<file path="config.mk">
export PLATFORM = asap7
export DESIGN_NAME = mem_port_arbiter
export DESIGN_NICKNAME = d
export VERILOG_FILES = /design/src/rtl/mem_arb_pkg.sv /design/src/rtl/arb_grant_logic.sv /design/src/rtl/mem_port_arbiter.sv
export SDC_FILE = /design/constraint.sdc
export NUM_CORES = 1
export LEC_CHECK = 0
export ABC_AREA = 1
export ABC_CLOCK_PERIOD_IN_PS = 500
export BUFFER_PORTS_ARGS = -buffer_cell BUFx2_ASAP7_75t_R
export CAP_MARGIN = 20
export CORE_ASPECT_RATIO = 0.8
export CORE_MARGIN = 1
export CORE_UTILIZATION = 44
export CORNER = BC
export CTS_BUF_LIST = BUFx4_ASAP7_75t_R BUFx8_ASAP7_75t_R
export DETAILED_ROUTE_END_ITERATION = 12
export PLACE_DENSITY = 0.9
export SYNTH_ARGS = -nofsm -noshare
export SYNTH_HDL_FRONTEND = slang
export SYNTH_SLANG_ARGS = --single-unit
</file>
<file path="constraint.sdc">
# times in ps, capacitances in fF
create_clock -name clk -period 500 [get_ports clk]
set_input_delay 50 -clock clk [delete_from_list [all_inputs] [get_ports clk]]
set_output_delay 50 -clock clk [all_outputs]
set_load 1 [all_outputs]
</file>
<file path="src/rtl/mem_arb_pkg.sv">
// rtl/mem_arb_pkg.sv - shared types and constants for the memory port arbiter
package mem_arb_pkg;

  typedef enum logic [1:0] {
    OWN_IDLE,
    OWN_C,
    OWN_L,
    OWN_L_BURST
  } owner_e;

  typedef struct packed {
    logic valid;
    logic owner;
  } rd_tag_t;

  localparam logic        TAG_C          = 1'b0;
  localparam logic        TAG_L          = 1'b1;
  localparam logic [15:0] PROG_REGION_HI = 16'h0001;

endpackage

</file>
<file path="src/rtl/arb_grant_logic.sv">
// rtl/arb_grant_logic.sv - combinational grant decision between CPU (C) and loader (L)
module arb_grant_logic
  import mem_arb_pkg::*;
#(
  parameter int STARVE_LIMIT = 4,
  parameter int MAX_BURST    = 16
) (
  input  owner_e      owner_i,
  input  logic        req_c_i,
  input  logic        req_l_i,
  input  logic [7:0]  burst_cnt_i,
  input  logic [3:0]  starve_cnt_i,
  output logic        grant_c_o,
  output logic        grant_l_o
);

  always_comb begin
    grant_c_o = 1'b0;
    grant_l_o = 1'b0;
    if (owner_i == OWN_L_BURST && req_l_i && burst_cnt_i < 8'(MAX_BURST)) begin
      grant_l_o = 1'b1;
    end else if (req_c_i && req_l_i && starve_cnt_i == 4'(STARVE_LIMIT)) begin
      grant_l_o = 1'b1;
    end else if (req_c_i) begin
      grant_c_o = 1'b1;
    end else if (req_l_i) begin
      grant_l_o = 1'b1;
    end
  end

endmodule

</file>
<file path="src/rtl/mem_port_arbiter.sv">
// rtl/mem_port_arbiter.sv - shares memory port b between CPU and loader; optional ARB_REGION_GUARD_EN
module mem_port_arbiter
  import mem_arb_pkg::*;
#(
  parameter int ADDR_W       = 32,
  parameter int STARVE_LIMIT = 4,
  parameter int MAX_BURST    = 16
) (
  input  logic              clk,
  input  logic              rst,
  input  logic              c_rea,
  input  logic              c_wea,
  input  logic [ADDR_W-1:0] c_addr,
  input  logic [31:0]       c_din,
  input  logic [3:0]        c_wen,
  input  logic [2:0]        c_storecntrl,
  output logic              c_hold,
  output logic              c_rvalid,
  output logic [31:0]       c_dout,
  input  logic              l_rea,
  input  logic              l_wea,
  input  logic [ADDR_W-1:0] l_addr,
  input  logic [31:0]       l_din,
  input  logic [3:0]        l_wen,
  input  logic              l_lock,
  output logic              l_ack,
  output logic              l_rvalid,
  output logic [31:0]       l_dout,
  output logic              m_en,
  output logic [3:0]        m_wen,
  output logic [ADDR_W-1:0] m_addr,
  output logic [31:0]       m_din,
  output logic [2:0]        m_storecntrl,
  input  logic [31:0]       m_dout
`ifdef ARB_REGION_GUARD_EN
  ,
  output logic              l_guard_err
`endif
);

  owner_e     owner_q, owner_d;
  logic [7:0] burst_cnt_q, burst_cnt_d;
  logic [3:0] starve_cnt_q, starve_cnt_d;
  rd_tag_t    rd_tag_q, rd_tag_d;
  logic       req_c, req_l, grant_c, grant_l, guard_hit;

  assign req_c = c_rea | c_wea;
  assign req_l = l_rea | l_wea;

  // No grant may be issued while reset is held, even with requests present.
  arb_grant_logic #(
    .STARVE_LIMIT (STARVE_LIMIT),
    .MAX_BURST    (MAX_BURST)
  ) u_grant (
    .owner_i      (owner_q),
    .req_c_i      (req_c & rst),
    .req_l_i      (req_l & rst),
    .burst_cnt_i  (burst_cnt_q),
    .starve_cnt_i (starve_cnt_q),
    .grant_c_o    (grant_c),
    .grant_l_o    (grant_l)
  );

  assign c_hold = req_c & ~grant_c;
  assign l_ack  = grant_l;

`ifdef ARB_REGION_GUARD_EN
  logic l_guard_err_q;
  assign guard_hit   = grant_l & l_wea & (l_addr[31:16] != PROG_REGION_HI);
  assign l_guard_err = l_guard_err_q;
  always_ff @(posedge clk or negedge rst) begin
    if (!rst) l_guard_err_q <= 1'b0;
    else if (guard_hit) l_guard_err_q <= 1'b1;
  end
`else
  assign guard_hit = 1'b0;
`endif

  always_comb begin
    m_en         = 1'b0;
    m_wen        = '0;
    m_addr       = '0;
    m_din        = '0;
    m_storecntrl = '0;
    if (grant_c) begin
      m_en         = 1'b1;
      m_wen        = c_wea ? c_wen : 4'b0000;
      m_addr       = c_addr;
      m_din        = c_din;
      m_storecntrl = c_storecntrl;
    end else if (grant_l && !guard_hit) begin
      m_en         = 1'b1;
      m_wen        = l_wea ? l_wen : 4'b0000;
      m_addr       = l_addr;
      m_din        = l_din;
    end
  end

  always_comb begin
    owner_d = OWN_IDLE;
    if (grant_l) owner_d = l_lock ? OWN_L_BURST : OWN_L;
    else if (grant_c) owner_d = OWN_C;

    // The grant that opens a burst counts as its first locked grant.
    burst_cnt_d = '0;
    if (grant_l && l_lock) begin
      if (owner_q != OWN_L_BURST) burst_cnt_d = 8'd1;
      else if (burst_cnt_q >= 8'(MAX_BURST)) burst_cnt_d = '0;
      else burst_cnt_d = burst_cnt_q + 8'd1;
    end

    starve_cnt_d = starve_cnt_q;
    if (grant_l) starve_cnt_d = '0;
    else if (grant_c && req_l && starve_cnt_q != 4'(STARVE_LIMIT))
      starve_cnt_d = starve_cnt_q + 4'd1;

    rd_tag_d.valid = (grant_c & c_rea & ~c_wea) | (grant_l & l_rea & ~l_wea);
    rd_tag_d.owner = grant_l ? TAG_L : TAG_C;
  end

  always_ff @(posedge clk or negedge rst) begin
    if (!rst) begin
      owner_q      <= OWN_IDLE;
      burst_cnt_q  <= '0;
      starve_cnt_q <= '0;
      rd_tag_q     <= '0;
    end else begin
      owner_q      <= owner_d;
      burst_cnt_q  <= burst_cnt_d;
      starve_cnt_q <= starve_cnt_d;
      rd_tag_q     <= rd_tag_d;
    end
  end

  assign c_rvalid = rd_tag_q.valid & (rd_tag_q.owner == TAG_C);
  assign l_rvalid = rd_tag_q.valid & (rd_tag_q.owner == TAG_L);
  assign c_dout   = c_rvalid ? m_dout : 32'h0;
  assign l_dout   = l_rvalid ? m_dout : 32'h0;

endmodule
</file>
<file path="asap7_excerpts/config.mk">
# From asap7/config.mk (excerpt)
# The design's config.mk overrides what is set with ?=.
export DONT_USE_CELLS          = *x1p*_ASAP7* *xp*_ASAP7*
export DONT_USE_CELLS          += SDF* ICG*
export IO_PLACER_H             ?= M4
export IO_PLACER_V             ?= M5
export PLACE_DENSITY ?= 0.60
export MIN_ROUTING_LAYER       ?= M2
export MIN_CLK_ROUTING_LAYER   ?= M4
export MAX_ROUTING_LAYER       ?= M7
</file>
<file path="asap7_excerpts/tech.lef">
# From asap7/lef/asap7_tech_1x_201209.lef (excerpt)
LAYER M2
  TYPE ROUTING ;
  DIRECTION HORIZONTAL ;
  WIDTH 0.018 ;
  PITCH 0.045 0.036 ;
END M2
LAYER M3
  TYPE ROUTING ;
  DIRECTION VERTICAL ;
  PITCH 0.036 ;
  WIDTH 0.018 ;
END M3
LAYER M4
  TYPE ROUTING ;
  DIRECTION HORIZONTAL ;
  PITCH 0.048 ;
  WIDTH 0.024 ;
END M4
LAYER M5
  TYPE ROUTING ;
  DIRECTION VERTICAL ;
  PITCH 0.048 ;
  WIDTH 0.024 ;
END M5
LAYER M6
  TYPE ROUTING ;
  DIRECTION HORIZONTAL ;
  PITCH 0.064 ;
  WIDTH 0.032 ;
END M6
LAYER M7
  TYPE ROUTING ;
  DIRECTION VERTICAL ;
  PITCH 0.064 ;
  WIDTH 0.032 ;
  TYPE ROUTING ;
  DIRECTION VERTICAL ;
END M7
# From asap7/lef/asap7sc7p5t_28_R_1x_220121a.lef (excerpt)
SITE asap7sc7p5t
  CLASS CORE ;
  SIZE 0.054 BY 0.270 ;
END asap7sc7p5t
</file>
<file path="asap7_excerpts/setRC.tcl">
# From asap7/setRC.tcl (excerpt)
# Resistance in kohm and capacitance in fF, per um of wire. Final timing uses extracted values instead.
set_layer_rc -layer M2 -resistance 4.62311E-02 -capacitance 1.84542E-01
set_layer_rc -layer M3 -resistance 3.63251E-02 -capacitance 1.53955E-01
set_layer_rc -layer M4 -resistance 2.03083E-02 -capacitance 1.89434E-01
set_layer_rc -layer M5 -resistance 1.93005E-02 -capacitance 1.71593E-01
set_layer_rc -layer M6 -resistance 1.18619E-02 -capacitance 1.76146E-01
set_layer_rc -layer M7 -resistance 1.25311E-02 -capacitance 1.47030E-01
set_wire_rc -signal -resistance 3.23151E-02 -capacitance 1.73323E-01
set_wire_rc -clock -resistance 5.13971E-02 -capacitance 1.44549E-01
</file>
<file path="asap7_excerpts/cells.lib">
/* An excerpt, not the whole library; the values are those that the flow read. Cells: for some kinds
   of gate, the type with the most total area after synthesis of the first run. It also covers part
   of the worst setup path after layout of the first run. Some of that path's arcs have their delay
   table, with only the index points near the path's slews and loads. Further tables are examples,
   with their first few index points only. All files have the units and conditions of the first.
   Everything else is left out. */
/* asap7/lib/NLDM/asap7sc7p5t_AO_RVT_FF_nldm_211120.lib.gz */
library (asap7sc7p5t_AO_RVT_FF_nldm_211120) {
  delay_model : table_lookup;
  capacitive_load_unit (1,ff);
  leakage_power_unit : "1pW";
  time_unit : "1ps";
  voltage_unit : "1V";
  input_threshold_pct_fall : 50;
  input_threshold_pct_rise : 50;
  nom_temperature : 0;
  nom_voltage : 0.77;
  output_threshold_pct_fall : 50;
  output_threshold_pct_rise : 50;
  slew_lower_threshold_pct_fall : 10;
  slew_lower_threshold_pct_rise : 10;
  slew_upper_threshold_pct_fall : 90;
  slew_upper_threshold_pct_rise : 90;
  operating_conditions (PVT_0P77V_0C) {
    process : 1;
    temperature : 0;
    voltage : 0.77;
  }
  lu_table_template (delay_template_7x7_x1) {
    variable_1 : input_net_transition;
    variable_2 : total_output_net_capacitance;
  }
  cell (AOI21x1_ASAP7_75t_R) {
    area : 0.11664;
    pin (Y) {
      direction : output;
      function : "(!A1 * !B) + (!A2 * !B)";
      max_capacitance : 23.04;
      timing () {
        related_pin : "A2";
        timing_sense : negative_unate;
        timing_type : combinational;
        cell_rise (delay_template_7x7_x1) {
          index_1 ("10, 20, 40, 80");
          index_2 ("11.52, 23.04");
          values ( \
            "36.3202, 65.4578", \
            "38.7732, 67.8957", \
            "43.594, 72.5818", \
            "52.7429, 82.5106" \
          );
        }
      }
    }
    pin (A1) {
      direction : input;
      capacitance : 1.23979;
    }
    pin (A2) {
      direction : input;
      capacitance : 1.08977;
    }
    pin (B) {
      direction : input;
      capacitance : 1.24162;
    }
  }
}
/* asap7/lib/NLDM/asap7sc7p5t_INVBUF_RVT_FF_nldm_220122.lib.gz */
library (asap7sc7p5t_INVBUF_RVT_FF_nldm_211120) {
  lu_table_template (delay_template_7x7_x1) {
    variable_1 : input_net_transition;
    variable_2 : total_output_net_capacitance;
  }
  cell (BUFx3_ASAP7_75t_R) {
    area : 0.08748;
    pin (Y) {
      direction : output;
      function : "A";
      max_capacitance : 92.16;
      timing () {
        related_pin : "A";
        timing_sense : positive_unate;
        timing_type : combinational;
        cell_rise (delay_template_7x7_x1) {
          index_1 ("10, 20");
          index_2 ("23.04, 46.08");
          values ( \
            "33.2555, 53.6453", \
            "35.9459, 56.3511" \
          );
        }
      }
    }
    pin (A) {
      direction : input;
      capacitance : 0.693513;
    }
  }
  cell (BUFx6f_ASAP7_75t_R) {
    area : 0.1458;
    pin (Y) {
      direction : output;
      function : "A";
      max_capacitance : 184.32;
      timing () {
        related_pin : "A";
        timing_sense : positive_unate;
        timing_type : combinational;
        cell_rise (delay_template_7x7_x1) {
          index_1 ("40, 80, 160");
          index_2 ("23.04, 46.08, 92.16, 184.32");
          values ( \
            "28.9429, 39.4394, 60.216, 101.649", \
            "33.6601, 44.03, 64.9119, 106.453", \
            "39.6278, 50.11, 70.8639, 112.367" \
          );
        }
      }
    }
    pin (A) {
      direction : input;
      capacitance : 1.33316;
    }
  }
}
/* asap7/lib/NLDM/asap7sc7p5t_SIMPLE_RVT_FF_nldm_211120.lib.gz */
library (asap7sc7p5t_SIMPLE_RVT_FF_nldm_250407) {
  lu_table_template (delay_template_7x7) {
    variable_1 : input_net_transition;
    variable_2 : total_output_net_capacitance;
  }
  power_lut_template (power_template_7x7) {
    variable_1 : input_transition_time;
    variable_2 : total_output_net_capacitance;
  }
  cell (AND2x2_ASAP7_75t_R) {
    area : 0.08748;
    cell_leakage_power : 91.3895;
    leakage_power () {
      value : 91.3895;
    }
    pin (Y) {
      direction : output;
      function : "(A * B)";
      max_capacitance : 92.16;
    }
    pin (A) {
      direction : input;
      capacitance : 0.565527;
    }
    pin (B) {
      direction : input;
      capacitance : 0.577011;
    }
  }
  cell (NAND2x1_ASAP7_75t_R) {
    area : 0.08748;
    cell_leakage_power : 73.0228;
    leakage_power () {
      value : 73.0228;
    }
    pin (Y) {
      direction : output;
      function : "(!A) + (!B)";
      max_capacitance : 46.08;
      timing () {
        related_pin : "B";
        timing_sense : negative_unate;
        timing_type : combinational;
        cell_rise (delay_template_7x7) {
          index_1 ("10, 20, 40");
          index_2 ("0.72, 1.44");
          values ( \
            "7.80387, 9.91639", \
            "10.0462, 12.84", \
            "13.3297, 16.99" \
          );
        }
      }
      internal_power () {
        related_pin : "B";
        rise_power (power_template_7x7) {
          index_1 ("5, 10");
          index_2 ("0.72, 1.44");
          values ( \
            "0.258992, 0.283162", \
            "0.236216, 0.257186" \
          );
        }
      }
    }
    pin (A) {
      direction : input;
      capacitance : 1.07898;
    }
    pin (B) {
      direction : input;
      capacitance : 1.08055;
    }
  }
  cell (NAND3x1_ASAP7_75t_R) {
    area : 0.16038;
    pin (Y) {
      direction : output;
      function : "(!A) + (!B) + (!C)";
      max_capacitance : 46.08;
      timing () {
        related_pin : "A";
        timing_sense : negative_unate;
        timing_type : combinational;
        cell_fall (delay_template_7x7) {
          index_1 ("80, 160");
          index_2 ("1.44, 2.88");
          values ( \
            "14.3088, 20.8648", \
            "15.7732, 24.3247" \
          );
        }
      }
    }
    pin (A) {
      direction : input;
      capacitance : 1.42068;
    }
    pin (B) {
      direction : input;
      capacitance : 1.38196;
    }
    pin (C) {
      direction : input;
      capacitance : 1.33341;
    }
  }
  cell (NOR3x1_ASAP7_75t_R) {
    area : 0.16038;
    pin (Y) {
      direction : output;
      function : "(!A * !B * !C)";
      max_capacitance : 46.08;
      timing () {
        related_pin : "B";
        timing_sense : negative_unate;
        timing_type : combinational;
        cell_fall (delay_template_7x7) {
          index_1 ("40, 80");
          index_2 ("2.88, 5.76");
          values ( \
            "23.5015, 31.4062", \
            "30.5755, 40.8467" \
          );
        }
      }
    }
    pin (A) {
      direction : input;
      capacitance : 1.43523;
    }
    pin (B) {
      direction : input;
      capacitance : 1.39649;
    }
    pin (C) {
      direction : input;
      capacitance : 1.3572;
    }
  }
}
/* asap7/lib/NLDM/asap7sc7p5t_SEQ_RVT_FF_nldm_220123.lib */
library (asap7sc7p5t_SEQ_RVT_FF_nldm_220123) {
  lu_table_template (delay_template_7x7) {
    variable_1 : input_net_transition;
    variable_2 : total_output_net_capacitance;
  }
  power_lut_template (passive_power_template_7x1) {
    variable_1 : input_transition_time;
  }
  cell (DFFASRHQNx1_ASAP7_75t_R) {
    area : 0.37908;
    leakage_power () {
      value : 190.671;
    }
    pin (QN) {
      direction : output;
      function : "IQN";
      max_capacitance : 46.08;
      timing () {
        related_pin : "CLK";
        timing_sense : non_unate;
        timing_type : rising_edge;
        cell_rise (delay_template_7x7) {
          index_1 ("5, 10, 20");
          index_2 ("0.72, 1.44");
          values ( \
            "36.9439, 40.4758", \
            "38.459, 42.001", \
            "41.1668, 44.7092" \
          );
        }
      }
    }
    pin (CLK) {
      direction : input;
      capacitance : 0.503152;
      internal_power () {
        when : "(!D * !RESETN * !SETN * !QN)";
        rise_power (passive_power_template_7x1) {
          index_1 ("5, 10, 20");
          values ( \
            "0.3345, 0.32966, 0.324972" \
          );
        }
      }
    }
    pin (D) {
      direction : input;
      capacitance : 0.623429;
    }
    pin (RESETN) {
      direction : input;
      capacitance : 0.802909;
    }
    pin (SETN) {
      direction : input;
      capacitance : 1.16446;
    }
    ff (IQN,IQNN) {
      clear : "!SETN";
      clocked_on : "CLK";
      next_state : "!D";
      preset : "!RESETN";
    }
  }
}
</file>
[Word-level counts from Yosys, hierarchy flattened]
Index checks and enable logic that the tools add are counted.
Storage, ports and cells
  input bits: 178
  register bits after elaboration: 16
  logic and storage cells: 65
  output and inout port bits: 140
Operators by class
  equal/unequal tests: 4
  bitwise gates (word level): 16
  multiplexer cells: 28
  add/sub/neg operators: 2
  magnitude comparators: 2
  reductions and logical operators: 8
Operator list (count)
  $mux W32: 6
  $mux W4: 6
  $mux W8: 3
  $mux W1: 11
  $and A1 B1 Y1: 9
  $add A8 B1 Y8 const B: 1
  $ge A8 B5 Y1 const B: 1
  $lt A8 B5 Y1 const B: 1
  $logic_and A1 B1 Y1: 7
  $add A4 B1 Y4 const B: 1
  $eq A4 B3 Y1 const B: 1
  $ne A4 B3 Y1 const B: 1
  $not A1 Y1: 4
  $mux W3: 1
  $or A1 B1 Y1: 3
  $eq A2 B2 Y1 const B: 1
  $mux W2: 1
  $ne A2 B2 Y1 const B: 1
  $reduce_bool A2 Y1: 1

[Longest topological paths before layout]
Gate-level depths: netlist of the first run.
  word-level depth: 10
  mapped depth: 8

[By module]
A second synthesis of the first run with hierarchy kept.
Second synthesis, totals
  cell total of the unflattened synthesis: 254
  area, all modules: 29.379 um^2
Modules (own cells, without submodules)
  mem_port_arbiter: area an instance 27.119 um^2, instances 1, cells each 234
  arb_grant_logic: area an instance 2.260 um^2, instances 1, cells each 20

[Least setup slack after synthesis of the first run]
Ideal clock, no wire load.
  path type: in2out
  start: input c_wea
  end: output m_addr[0]
  data required time: 450.0 ps
  stages on the path: 8
  setup slack: 285.0 ps
  arrival: 165.0 ps
  cells stage by stage: BUFx3 -> NOR2x1 -> AOI21x1 -> AOI21x1 -> BUFx4f -> BUFx4f -> NAND2x1 -> NAND2x1
Between the ends
  longest elaborated chain between the ends: 8
  elaborated cells between the ends (all ways): 12
  those cells by class: 8 x mux; 2 x bitwise; 2 x reduce/logical
RTL lines
  start: declaration: RTL line mem_port_arbiter.sv:12  | input logic c_wea,
  $or A1 B1 Y1 (*): RTL line mem_port_arbiter.sv:47  | assign req_c = c_rea | c_wea;
  $and A1 B1 Y1 (*): RTL line mem_port_arbiter.sv:56  | .req_c_i (req_c & rst),
  $logic_and A1 B1 Y1 (2 in a row): RTL line arb_grant_logic.sv:22  | end else if (req_c_i && req_l_i && starve_cnt_i == 4'(STARVE_LIMIT)) begin
  $mux W1: RTL line arb_grant_logic.sv:22
  $mux W1: RTL line arb_grant_logic.sv:20  | if (owner_i == OWN_L_BURST && req_l_i && burst_cnt_i < 8'(MAX_BURST)) begin
  $mux W32: RTL line mem_port_arbiter.sv:91  | end else if (grant_l && !guard_hit) begin
  $mux W32 (*): RTL line mem_port_arbiter.sv:85  | if (grant_c) begin
  end: declaration: RTL line mem_port_arbiter.sv:31  | output logic [ADDR_W-1:0] m_addr,
Every way passes the cells marked *; elsewhere a longest branch is shown, timed or not.

[Final worst setup path of the first run]
  start: register owner_q[1]
  end: output m_addr[14]
Between the ends
  longest elaborated chain between the ends: 6
  elaborated cells between the ends (all ways): 7
  those cells by class: 1 x eq/ne; 4 x mux; 2 x reduce/logical
RTL lines
  start: declaration: RTL line mem_port_arbiter.sv:41  | owner_e owner_q, owner_d;
  start signal: assignment: RTL line mem_port_arbiter.sv:128  | owner_q <= owner_d;
  $eq A2 B2 Y1 (*): RTL line arb_grant_logic.sv:20
  $logic_and A1 B1 Y1 (*) (2 in a row): RTL line arb_grant_logic.sv:20
  $mux W1: RTL line arb_grant_logic.sv:20
  $mux W32: RTL line mem_port_arbiter.sv:91
  $mux W32 (*): RTL line mem_port_arbiter.sv:85
Marks and branches as above.

[The excerpt's cells in the synthesized netlist of the first run]
Instances and area
  NAND2x1: count 150, area 13.122 um^2
  NAND3x1: count 70, area 11.227 um^2
  DFFASRHQNx1: count 12, area 4.549 um^2
  AND2x2: count 41, area 3.587 um^2
  AOI21x1: count 5, area 0.583 um^2
  NOR3x1: count 3, area 0.481 um^2
  BUFx3: count 3, area 0.262 um^2
  BUFx6f: count 1, area 0.146 um^2
  other types (15): count 109, area 10.279 um^2
  all cells: count 394, area 44.236 um^2

[Worst setup path after layout of the first run, arc by arc]
Loads are pin plus wire capacitance. Wire resistance can move a delay away from a plain table lookup.
Launch
  path type: reg2out
  launch clock arrival: 35.8 ps
Arcs
  DFFASRHQNx1: timing arc CLK to QN, transitions rise to rise, wire delay to the input 0.0 ps, input transition 12.2 ps, output load 0.71 fF, cell delay 39.0 ps, output arrival 74.8 ps
  BUFx3: timing arc A to Y, transitions rise to rise, wire delay to the input 0.0 ps, input transition 13.0 ps, output load 28.12 fF, cell delay 34.4 ps, output arrival 109.2 ps
  NOR3x1: timing arc B to Y, transitions rise to fall, wire delay to the input 1.3 ps, input transition 65.2 ps, output load 2.89 fF, cell delay 27.9 ps, output arrival 138.4 ps
  AOI21x1: timing arc A2 to Y, transitions fall to rise, wire delay to the input 0.3 ps, input transition 31.3 ps, output load 18.23 fF, cell delay 57.1 ps, output arrival 195.7 ps
  BUFx6f: timing arc A to Y, transitions rise to rise, wire delay to the input 2.8 ps, input transition 115.3 ps, output load 54.87 fF, cell delay 43.6 ps, output arrival 242.2 ps
  NAND3x1: timing arc A to Y, transitions rise to fall, wire delay to the input 18.8 ps, input transition 86.5 ps, output load 1.47 fF, cell delay 14.5 ps, output arrival 275.4 ps
  NAND2x1: timing arc B to Y, transitions fall to rise, wire delay to the input 0.1 ps, input transition 23.5 ps, output load 0.96 fF, cell delay 11.6 ps, output arrival 287.2 ps
  BUFx2: timing arc A to Y, transitions rise to rise, wire delay to the input 0.1 ps, input transition 15.4 ps, output load 1.42 fF, cell delay 15.8 ps, output arrival 303.0 ps
End of the path
  arrival: 303.2 ps
  data required time: 450.0 ps
  setup slack: 146.8 ps

==> results of run 1 <==
==> logic make-up (layout without fill, tap and decap cells) <==
logic type	count (synthesis)	in the layout	synth area share [%]
AOI/OAI and AO/OA	9	9	2.27
xor gates and xnor gates	4	4	1.45
buffers and inverters	50	343	10.8
DFF	12	12	10.3
other	1	12	0.0989
and+or+nand+nor	318	318	75.0
==> layer usage <==
| layer | up-vias | part of all wire [%] | wire [um] | GRT usage (%) |
|---|---|---|---|---|
| M2 | 2247 | 33 | 496 | 25.1 |
| M5 | 0 | 10 | 155 | 6.50 |
| M7 | - | 0 | 0 | 0 |
| M1 | 1845 | - | - | - |
| M3 | 464 | 43 | 657 | 22.7 |
| M4 | 185 | 14 | 216 | 5.55 |
| M6 | 0 | 0 | 0 | 0 |
==> cell type report <==
type,instances,area [sq um],area share (%)
Clock buffer,4,0.481,0.719
Inverter,15,0.685,1.02
Multi-Input combinational cell,331,34.9,52.2
Sequential cell,12,4.55,6.80
Tap cell,64,1.87,2.79
Tie cell,12,0.525,0.784
Timing Repair Buffer,324,23.9,35.7
==> state kept, by name, summed over array words and instances, names as in the netlist <==
register and count:
owner_q 2, starve_cnt_q 4, burst_cnt_q 5, rd_tag_q 1
==> stage by stage <==
stage | worst slack, ps | instances | utilization (%) | instance area [sq um] | hold slack [ps]
floorplan | 285 | 405 | - | 44.7 | 33.1
global placement | 184 | 758 | 68.8 | 66.4 | 51.5
detailed placement | 177 | 758 | 68.8 | 66.4 | 54.7
CTS | 157 | 762 | 69.3 | 66.9 | 18.0
global route | 143 | 762 | 69.3 | 66.9 | 17.5
finish | 147 | 762 | 69.3 | 66.9 | 17.6
==> power breakdown <==
group          internal [uW]  switching [uW]
Clock                   23.2            12.3
Combinational            123             157
Sequential              36.6            7.63
==> path summary, 6_finish.rpt <==
| check | endpoint | depth (start not counted) | from |
|---|---|---|---|
| setup reg to reg | rd_tag_q[1]$_DFF_PN0_ | 6 | owner_q[1]$_DFF_PN0_ |
| max in group asynchronous | burst_cnt_q[0]$_DFF_PN0_ | 1 | rst |
| hold reg to reg | starve_cnt_q[3]$_DFFE_PN0P_ | 2 | starve_cnt_q[3]$_DFFE_PN0P_ |
| min in group clk | owner_q[0]$_DFF_PN0_ | 3 | l_lock |
| setup / recovery | m_addr[14] | 7 | owner_q[1]$_DFF_PN0_ |
| hold / removal | burst_cnt_q[2]$_DFF_PN0_ | 1 | rst |
==> placed cells by master, fill, tap and decap left out, types with 4 or more instances in the layout <==
cell type / instances
TIEHIx1: 12
NAND2x1: 149
AND2x2: 41
INVx1: 13
NOR2x1: 18
DFFASRHQNx1: 12
AOI21x1: 5
NAND3x1: 70
BUFx2: 317
AND3x1: 32
BUFx3: 4
==> metrics, run 1 <==
DRT Pass-1 Iters=3; Synth top area share=29.7%; H-tree depth=1; Post CTS Setup Buffer Count=0; WP data required=450 ps; # resized after CTS=0; status=completed; endpoint class of the critical path=primary output; pwr/cell area=between 5000 and 6000 nW/um^2; CP bufs+invs=3; 1st-iter DRT viols=73; fin. max-slew vios=0; core area=96.6 sq um; Crit Path Max Fanout=36; ys async rst share=100%; Unique masters post-synth=23; worst skew pair latency=around 36 ps; Total GRT Usage=between 10% and 20%; PortBufs=between 300 and 400; relative slew slack=48.5%; part of the cycle the worst path needs=70.6%; hold buffers post-CTS=0; starting density of the core=45.8%; prevailing post-synth register cell=DFFASRHQNx1; Seq/Total Area, Yosys=10.3%; via count=4741; Vias/cell=6.22; RSZ-0062 raised after global routing=false; global-route wire length before repair=2.31 mm; max cap viols=0; worst-case vdd ir drop=around 2.1 mV; Die X=~13 um; pin count of the biggest net entering global routing=47; TritonCTS Sinks=12; DRC=0; Worst-path clk slew=12 ps; final setup violating endpoints=0; antenna viol nets, final=0; Final Hold Vio Count=0; Crit-path slowest cell=AOI21x1; WP data arrival=303 ps; nets@finish=877; clock skew=around 1.1 ps; IO Pins=between 300 and 400; gate count of the mapped netlist=between 300 and 400; total gr overflow=0; CTS Buffer Depth=2; Synth area leaders=NAND2x1 30%, NAND3x1 25%, DFFASRHQNx1 10%, AND2x2 8.1%, AND3x1 6.3%; Warnings, synthesis=1; cell accounting for the most synthesized area=NAND2x1; routability cong.=0.578; crit-path max cell delay=57 ps; # rows=32; top-count cell post-synth=NAND2x1; TNS Setup=0 ps; worst hold path class=input pin to asynchronous set/reset pin; total wire length=1.53 mm; ANT cells=0; Fill cells=roughly 500; CTS tree=done; TritonCTS Buffers=3; number of global-route vias before repair=~4.6k; crit start category=register; post-layout min period=353 ps; Pwr Total=359 uW; Post-synth top cells=150 x NAND2x1, 70 x NAND3x1, 41 x AND2x2, 32 x AND3x1; CP top delay family=buffers and inverters; DP HPWL=1.33 mm; R2R Setup Slk=255 ps; Die Y=between 10 and 15 um; Area Overhead vs Synth=51.3%; FMAX=between 2000 and 3000 MHz; flop and latch count out of synthesis=12; worst-margin pin slew=165 ps; Root Driver=BUFx4; Pleak=0.0445 uW; synthesized area=~44 sq um; share of cells above drive strength 1=54.4%; Crit Path Class=register to primary output; Mapped Avg Cell Area=0.112 sq um; Cell Chain, Critical Path=BUFx3 -> NOR3x1 -> AOI21x1 -> BUFx6f -> NAND3x1 -> NAND2x1 -> BUFx2; Die ar.=145 sq um; drt wl/cell=2.00 um
No activity file was read; power rests on OpenSTA's default activity.
==> run 2, diff against run 1 <==
--- a/config.mk
+++ b/config.mk
@@ -6,16 +6,16 @@
 export NUM_CORES = 1
 export LEC_CHECK = 0
 export ABC_AREA = 1
-export ABC_CLOCK_PERIOD_IN_PS = 500
+export ABC_CLOCK_PERIOD_IN_PS = 300
 export BUFFER_PORTS_ARGS = -buffer_cell BUFx2_ASAP7_75t_R
 export CAP_MARGIN = 20
 export CORE_ASPECT_RATIO = 0.8
 export CORE_MARGIN = 1
-export CORE_UTILIZATION = 44
+export CORE_UTILIZATION = 37
 export CORNER = BC
 export CTS_BUF_LIST = BUFx4_ASAP7_75t_R BUFx8_ASAP7_75t_R
 export DETAILED_ROUTE_END_ITERATION = 12
-export PLACE_DENSITY = 0.9
+export PLACE_DENSITY = 0.81
 export SYNTH_ARGS = -nofsm -noshare
 export SYNTH_HDL_FRONTEND = slang
 export SYNTH_SLANG_ARGS = --single-unit
==> constraint.sdc (replaced) <==
# times in ps, capacitances in fF
create_clock -name clk -period 300 [get_ports clk]
set_input_delay 30 -clock clk [delete_from_list [all_inputs] [get_ports clk]]
set_output_delay 30 -clock clk [all_outputs]
set_load 1 [all_outputs]
==> metrics, run 2 (synthesized netlist as in run 1, its figures left out) <==
status=completed; part of the cycle the worst path needs=90.5%; PortBufs=317; CTS tree=done; relative slew slack=49.2%; CTS Buffer Depth=2; endpoint class of the critical path=primary output; routability cong.=0.630; Die X=between 10 and 15 um; worst skew pair latency=36 ps; Pleak=0.0458 uW; FMAX=3680 MHz; Placed Area=68.0 sq um; TritonCTS Buffers=3; final core occ=59.5%; commonest non-fill, non-tap cell in the layout=BUFx2; IO Pins=~320; Worst-path clk slew=roughly 12 ps; sequential power share=12.6%; Area Overhead vs Synth=54.3%; ANT cells=0; via count=around 5k; # rows=35; Sw Ratio=49.9%; 1st-iter DRT viols=143; post-layout min period=271 ps; Logic pwr share=80.2%; DRC=0; TNS Setup=0 ps; total wire length=1.57 mm; Largest register FFs=5; Root Driver=BUFx4; crit start category=register; starting density of the core=38.5%; antenna viol nets, final=0; DP HPWL=about 1.4 mm; number of global-route vias before repair=4905; hold buffers post-CTS=0; Final Cell Area=68.3 sq um; most frequent cells in the layout=317 x BUFx2, 149 x NAND2x1, 70 x NAND3x1, 41 x AND2x2, 32 x AND3x1; worst hold slack=6.39 ps; fin. max-slew vios=0; total gr overflow=0; # resized after CTS=0; Crit Path Class=register to primary output; WP data required=270 ps; WL M2=498 um; worst hold path class=input pin to asynchronous set/reset pin; biggest regs=burst_cnt_q (5), starve_cnt_q (4), owner_q (2); TritonCTS Sinks=12; wire length on M4=227 um; worst-case vdd ir drop=2.29 mV; final setup violating endpoints=0; Clk pwr share=7.2%; Pwr Total=593 uW; Crit Path Max Fanout=15; Internal=297 uW; Vias/cell=6.23; pwr/cell area=8680 nW/um^2; Total GRT Usage=between 10% and 20%; core area=115 sq um; worst-margin pin slew=about 160 ps; P_sw=between 200 and 300 uW; share of cells above drive strength 1=55.2%; H-tree depth=1; drt wl/cell=2.02 um; Final Hold Vio Count=0; DRT Pass-1 Iters=2; WP data arrival=241 ps; Die Y=11.8 um; Die ar.=168 sq um; RSZ-0062 raised after global routing=false; clock skew=between 1 and 1.5 ps; WL M3=673 um; max cap viols=0; Post CTS Setup Buffer Count=0; Top reg by flops=burst_cnt_q; pin count of the biggest net entering global routing=35; nets@finish=890; global-route wire length before repair=2.34 mm
[run 2: cell types whose count changed in the layout (fill, tap and decap cells not counted)]
cell    delta
BUFx6f     +4
BUFx8      -1
BUFx3      +9
[run 2: path summary, 6_finish.rpt]
| check | cells after the start | from | slack, ps | endpoint |
|---|---|---|---|---|
| worst min register to register | 2 | starve_cnt_q[3]$_DFFE_PN0P_ | 53 | starve_cnt_q[3]$_DFFE_PN0P_ |
| worst min-delay path | 2 | rst | 6 | burst_cnt_q[3]$_DFF_PN0_ |
| min in group clk | 3 | l_lock | 13 | owner_q[0]$_DFF_PN0_ |
| worst max register to register | 6 | burst_cnt_q[4]$_DFF_PN0_ | 111 | owner_q[0]$_DFF_PN0_ |
| worst max-delay path | 8 | starve_cnt_q[2]$_DFFE_PN0P_ | 29 | m_addr[13] |
| max in group asynchronous | 2 | rst | 282 | rd_tag_q[1]$_DFF_PN0_ |
[run 2: worst max-delay path: stages, from the launching register on]
cell and delay [ps]:
DFFASRHQNx1 48, INVx2 15, NAND2x1 9, NOR2x1 12, NAND2x2 26, BUFx3 40
NAND3x1 23, NAND2x1 9, BUFx2 15
[run 2: stage by stage]
step / std cells / worst slack [ps]
floorplan: 405 / 107
global placement: 777 / 64.5
detailed placement: 777 / 57.5
CTS: 780 / 29.0
global route: 780 / 19.7
finish: 780 / 28.6
[run 2: power groups by stage]
stage               Sequential (uW)  Combinational [uW]  Clock (uW)
floorplan                      73.5                 316           0
global placement               75.2                 472           0
detailed placement             75.6                 477           0
CTS                            74.7                 478        42.6
global route                   75.4                 496        44.2
finish                         74.6                 475        42.6
[run 2: final cells by class]
cell class / count / area, sq um
flip-flops and latches: 12 / 4.55
tie cells: 12 / 0.525
clock buffers: 3 / 0.306
well taps: 70 / 2.04
repair buffers: 337 / 25.3
multi-input cells: 331 / 34.9
inverters: 15 / 0.685
fillers: 621 / 46.5
[run 2: metal layers]
layer	part of all wire (%)	vias to the layer above	global-route usage, %
M1	-	1870	-
M2	32	2341	21.9
M3	43	446	20.6
M4	14	199	4.67
M5	11	0	5.48
M6	0	0	0
M7	0	-	0
==> run 3, diff against run 2 <==
--- a/config.mk
+++ b/config.mk
@@ -14,8 +14,10 @@
 export CORE_UTILIZATION = 37
 export CORNER = BC
 export CTS_BUF_LIST = BUFx4_ASAP7_75t_R BUFx8_ASAP7_75t_R
+export CTS_CLUSTER_SIZE = 8
 export DETAILED_ROUTE_END_ITERATION = 12
 export PLACE_DENSITY = 0.81
+export REMOVE_ABC_BUFFERS = 1
 export SYNTH_ARGS = -nofsm -noshare
 export SYNTH_HDL_FRONTEND = slang
 export SYNTH_SLANG_ARGS = --single-unit
==> constraint.sdc (replaced) <==
# times in ps, capacitances in fF
create_clock -name clk -period 300 [get_ports clk]
set_input_delay 15 -clock clk [delete_from_list [all_inputs] [get_ports clk]]
set_output_delay 15 -clock clk [all_outputs]
set_load 1 [all_outputs]
==> metrics, run 3 (synthesized netlist as in run 1, its figures left out) <==
status=completed; DP Worst Slack=72.0 ps; Pleak=0.0451 uW; Total GRT Usage=a little over a tenth; routability cong.=about 0.6; Crit Path Max Fanout=34; worst-margin pin slew=roughly 160 ps; Die X=14.2 um; Die Y=about 12 um; H-tree depth=1; most frequent cells in the layout=320 x BUFx2, 149 x NAND2x1, 70 x NAND3x1, 41 x AND2x2, 32 x AND3x1; via count=4676; RSZ-0062 raised after global routing=false; core area=roughly 110 sq um; Reg2Reg Depth=6; WP data required=285 ps; 1st-iter DRT viols=179; clock skew=about 1.6 ps; drt wl/cell=2.00 um; slack of the critical path=around 28 ps; final setup violating endpoints=0; Final Cell Area=67.6 sq um; share of cells above drive strength 1=a little over half; total wire length=1.55 mm; worst-case vdd ir drop=2.80 mV; Top reg by flops=burst_cnt_q; TritonCTS Sinks=12; relative slew slack=between 40 and 50%; FMAX=3680 MHz; Die ar.=approximately 170 sq um; post-layout min period=272 ps; fin. max-slew vios=0; starting density of the core=38.5%; Final Hold Vio Count=0; DRC=0; WP data arrival=257 ps; total gr overflow=0; worst hold slack=9.93 ps; # rows=35; TritonCTS Buffers=3; antenna viol nets, final=0; Area Overhead vs Synth=52.8%; commonest non-fill, non-tap cell in the layout=BUFx2; Crit Path Class=register to primary output; DRT Pass-1 Iters=4; max cap viols=0; worst skew pair latency=36 ps; IO Pins=318; worst hold path class=input pin to asynchronous set/reset pin; DP HPWL=~1.3 mm; number of global-route vias before repair=4644; ANT cells=0; CTS tree=done; endpoint class of the critical path=primary output; part of the cycle the worst path needs=90.5%; Worst-path clk slew=12 ps; Root Driver=BUFx4; CTS Buffer Depth=2; Post CTS Setup Buffer Count=0; crit start category=register; PortBufs=~320; Vias/cell=6.05; nets@finish=roughly 880; global-route wire length before repair=2.33 mm; Placed Cells=766; Largest register FFs=5; Placed Area=66.9 sq um; biggest regs=burst_cnt_q (5), starve_cnt_q (4), owner_q (2); Final Instance Count excl. Fillers=773; pwr/cell area=8910 nW/um^2; pin count of the biggest net entering global routing=52
[run 3: cell count changes in the layout (fill, tap and decap cells not counted)]
| cell | change |
|---|---|
| BUFx3 | -9 |
| BUFx2 | +3 |
| BUFx6f | -2 |
| BUFx8 | +1 |
[run 3: metrics by stage]
stage               total power [uW]  utilization [%]  setup TNS (ps)
global route                     628             58.9               0
detailed placement               543             58.3               0
CTS                              605             58.9               0
floorplan                        410                -          -12148
finish                           602             58.9               0
global placement                 538             58.3               0
[run 3: final timing paths]
check | from | to | slack (ps)
max | owner_q[1]$_DFF_PN0_ | l_dout[7] | 28
min | rst | burst_cnt_q[1]$_DFF_PN0_ | 10
max reg2reg | starve_cnt_q[3]$_DFFE_PN0P_ | starve_cnt_q[1]$_DFFE_PN0P_ | 121
min reg2reg | starve_cnt_q[3]$_DFFE_PN0P_ | starve_cnt_q[3]$_DFFE_PN0P_ | 53
max in group asynchronous | rst | burst_cnt_q[2]$_DFF_PN0_ | 278
min in group clk | l_lock | owner_q[0]$_DFF_PN0_ | 10
[run 3: layout make-up]
cell class,count,area [sq um]
clock buffers,4,0.481
fillers,587,47.2
inverters,15,0.685
multi-input cells,331,34.9
flip-flops and latches,12,4.55
well taps,70,2.04
tie cells,12,0.525
repair buffers,329,24.4
[run 3: worst max-delay path: stages (launching register included)]
cell	delay, ps
DFFASRHQNx1	51
BUFx3	37
NOR2x1	71
AND2x2	38
BUFx2	15
[run 3: routing by layer]
layer  wire length (um)  track usage [%]  up-vias
M3                  631             19.4      428
M7                    0                0        -
M2                  455             19.5     2270
M1                    -                -     1855
M6                    0                0        0
M4                  332             9.56      123
M5                  126             5.20        0
[run 3: repair_timing]
| item | CTS | global route |
|---|---|---|
| hold buffers | 3 | 0 |
| hold endpoints to repair | 14 | 0 |
| resized for setup | 0 | 0 |
[run 3: report_power, final]
group	total [uW]	internal [uW]	switching, uW
clock	59.8	38.7	21.1
sequential	74.5	60.9	13.6
combinational	468	207	262
total	602	306	296
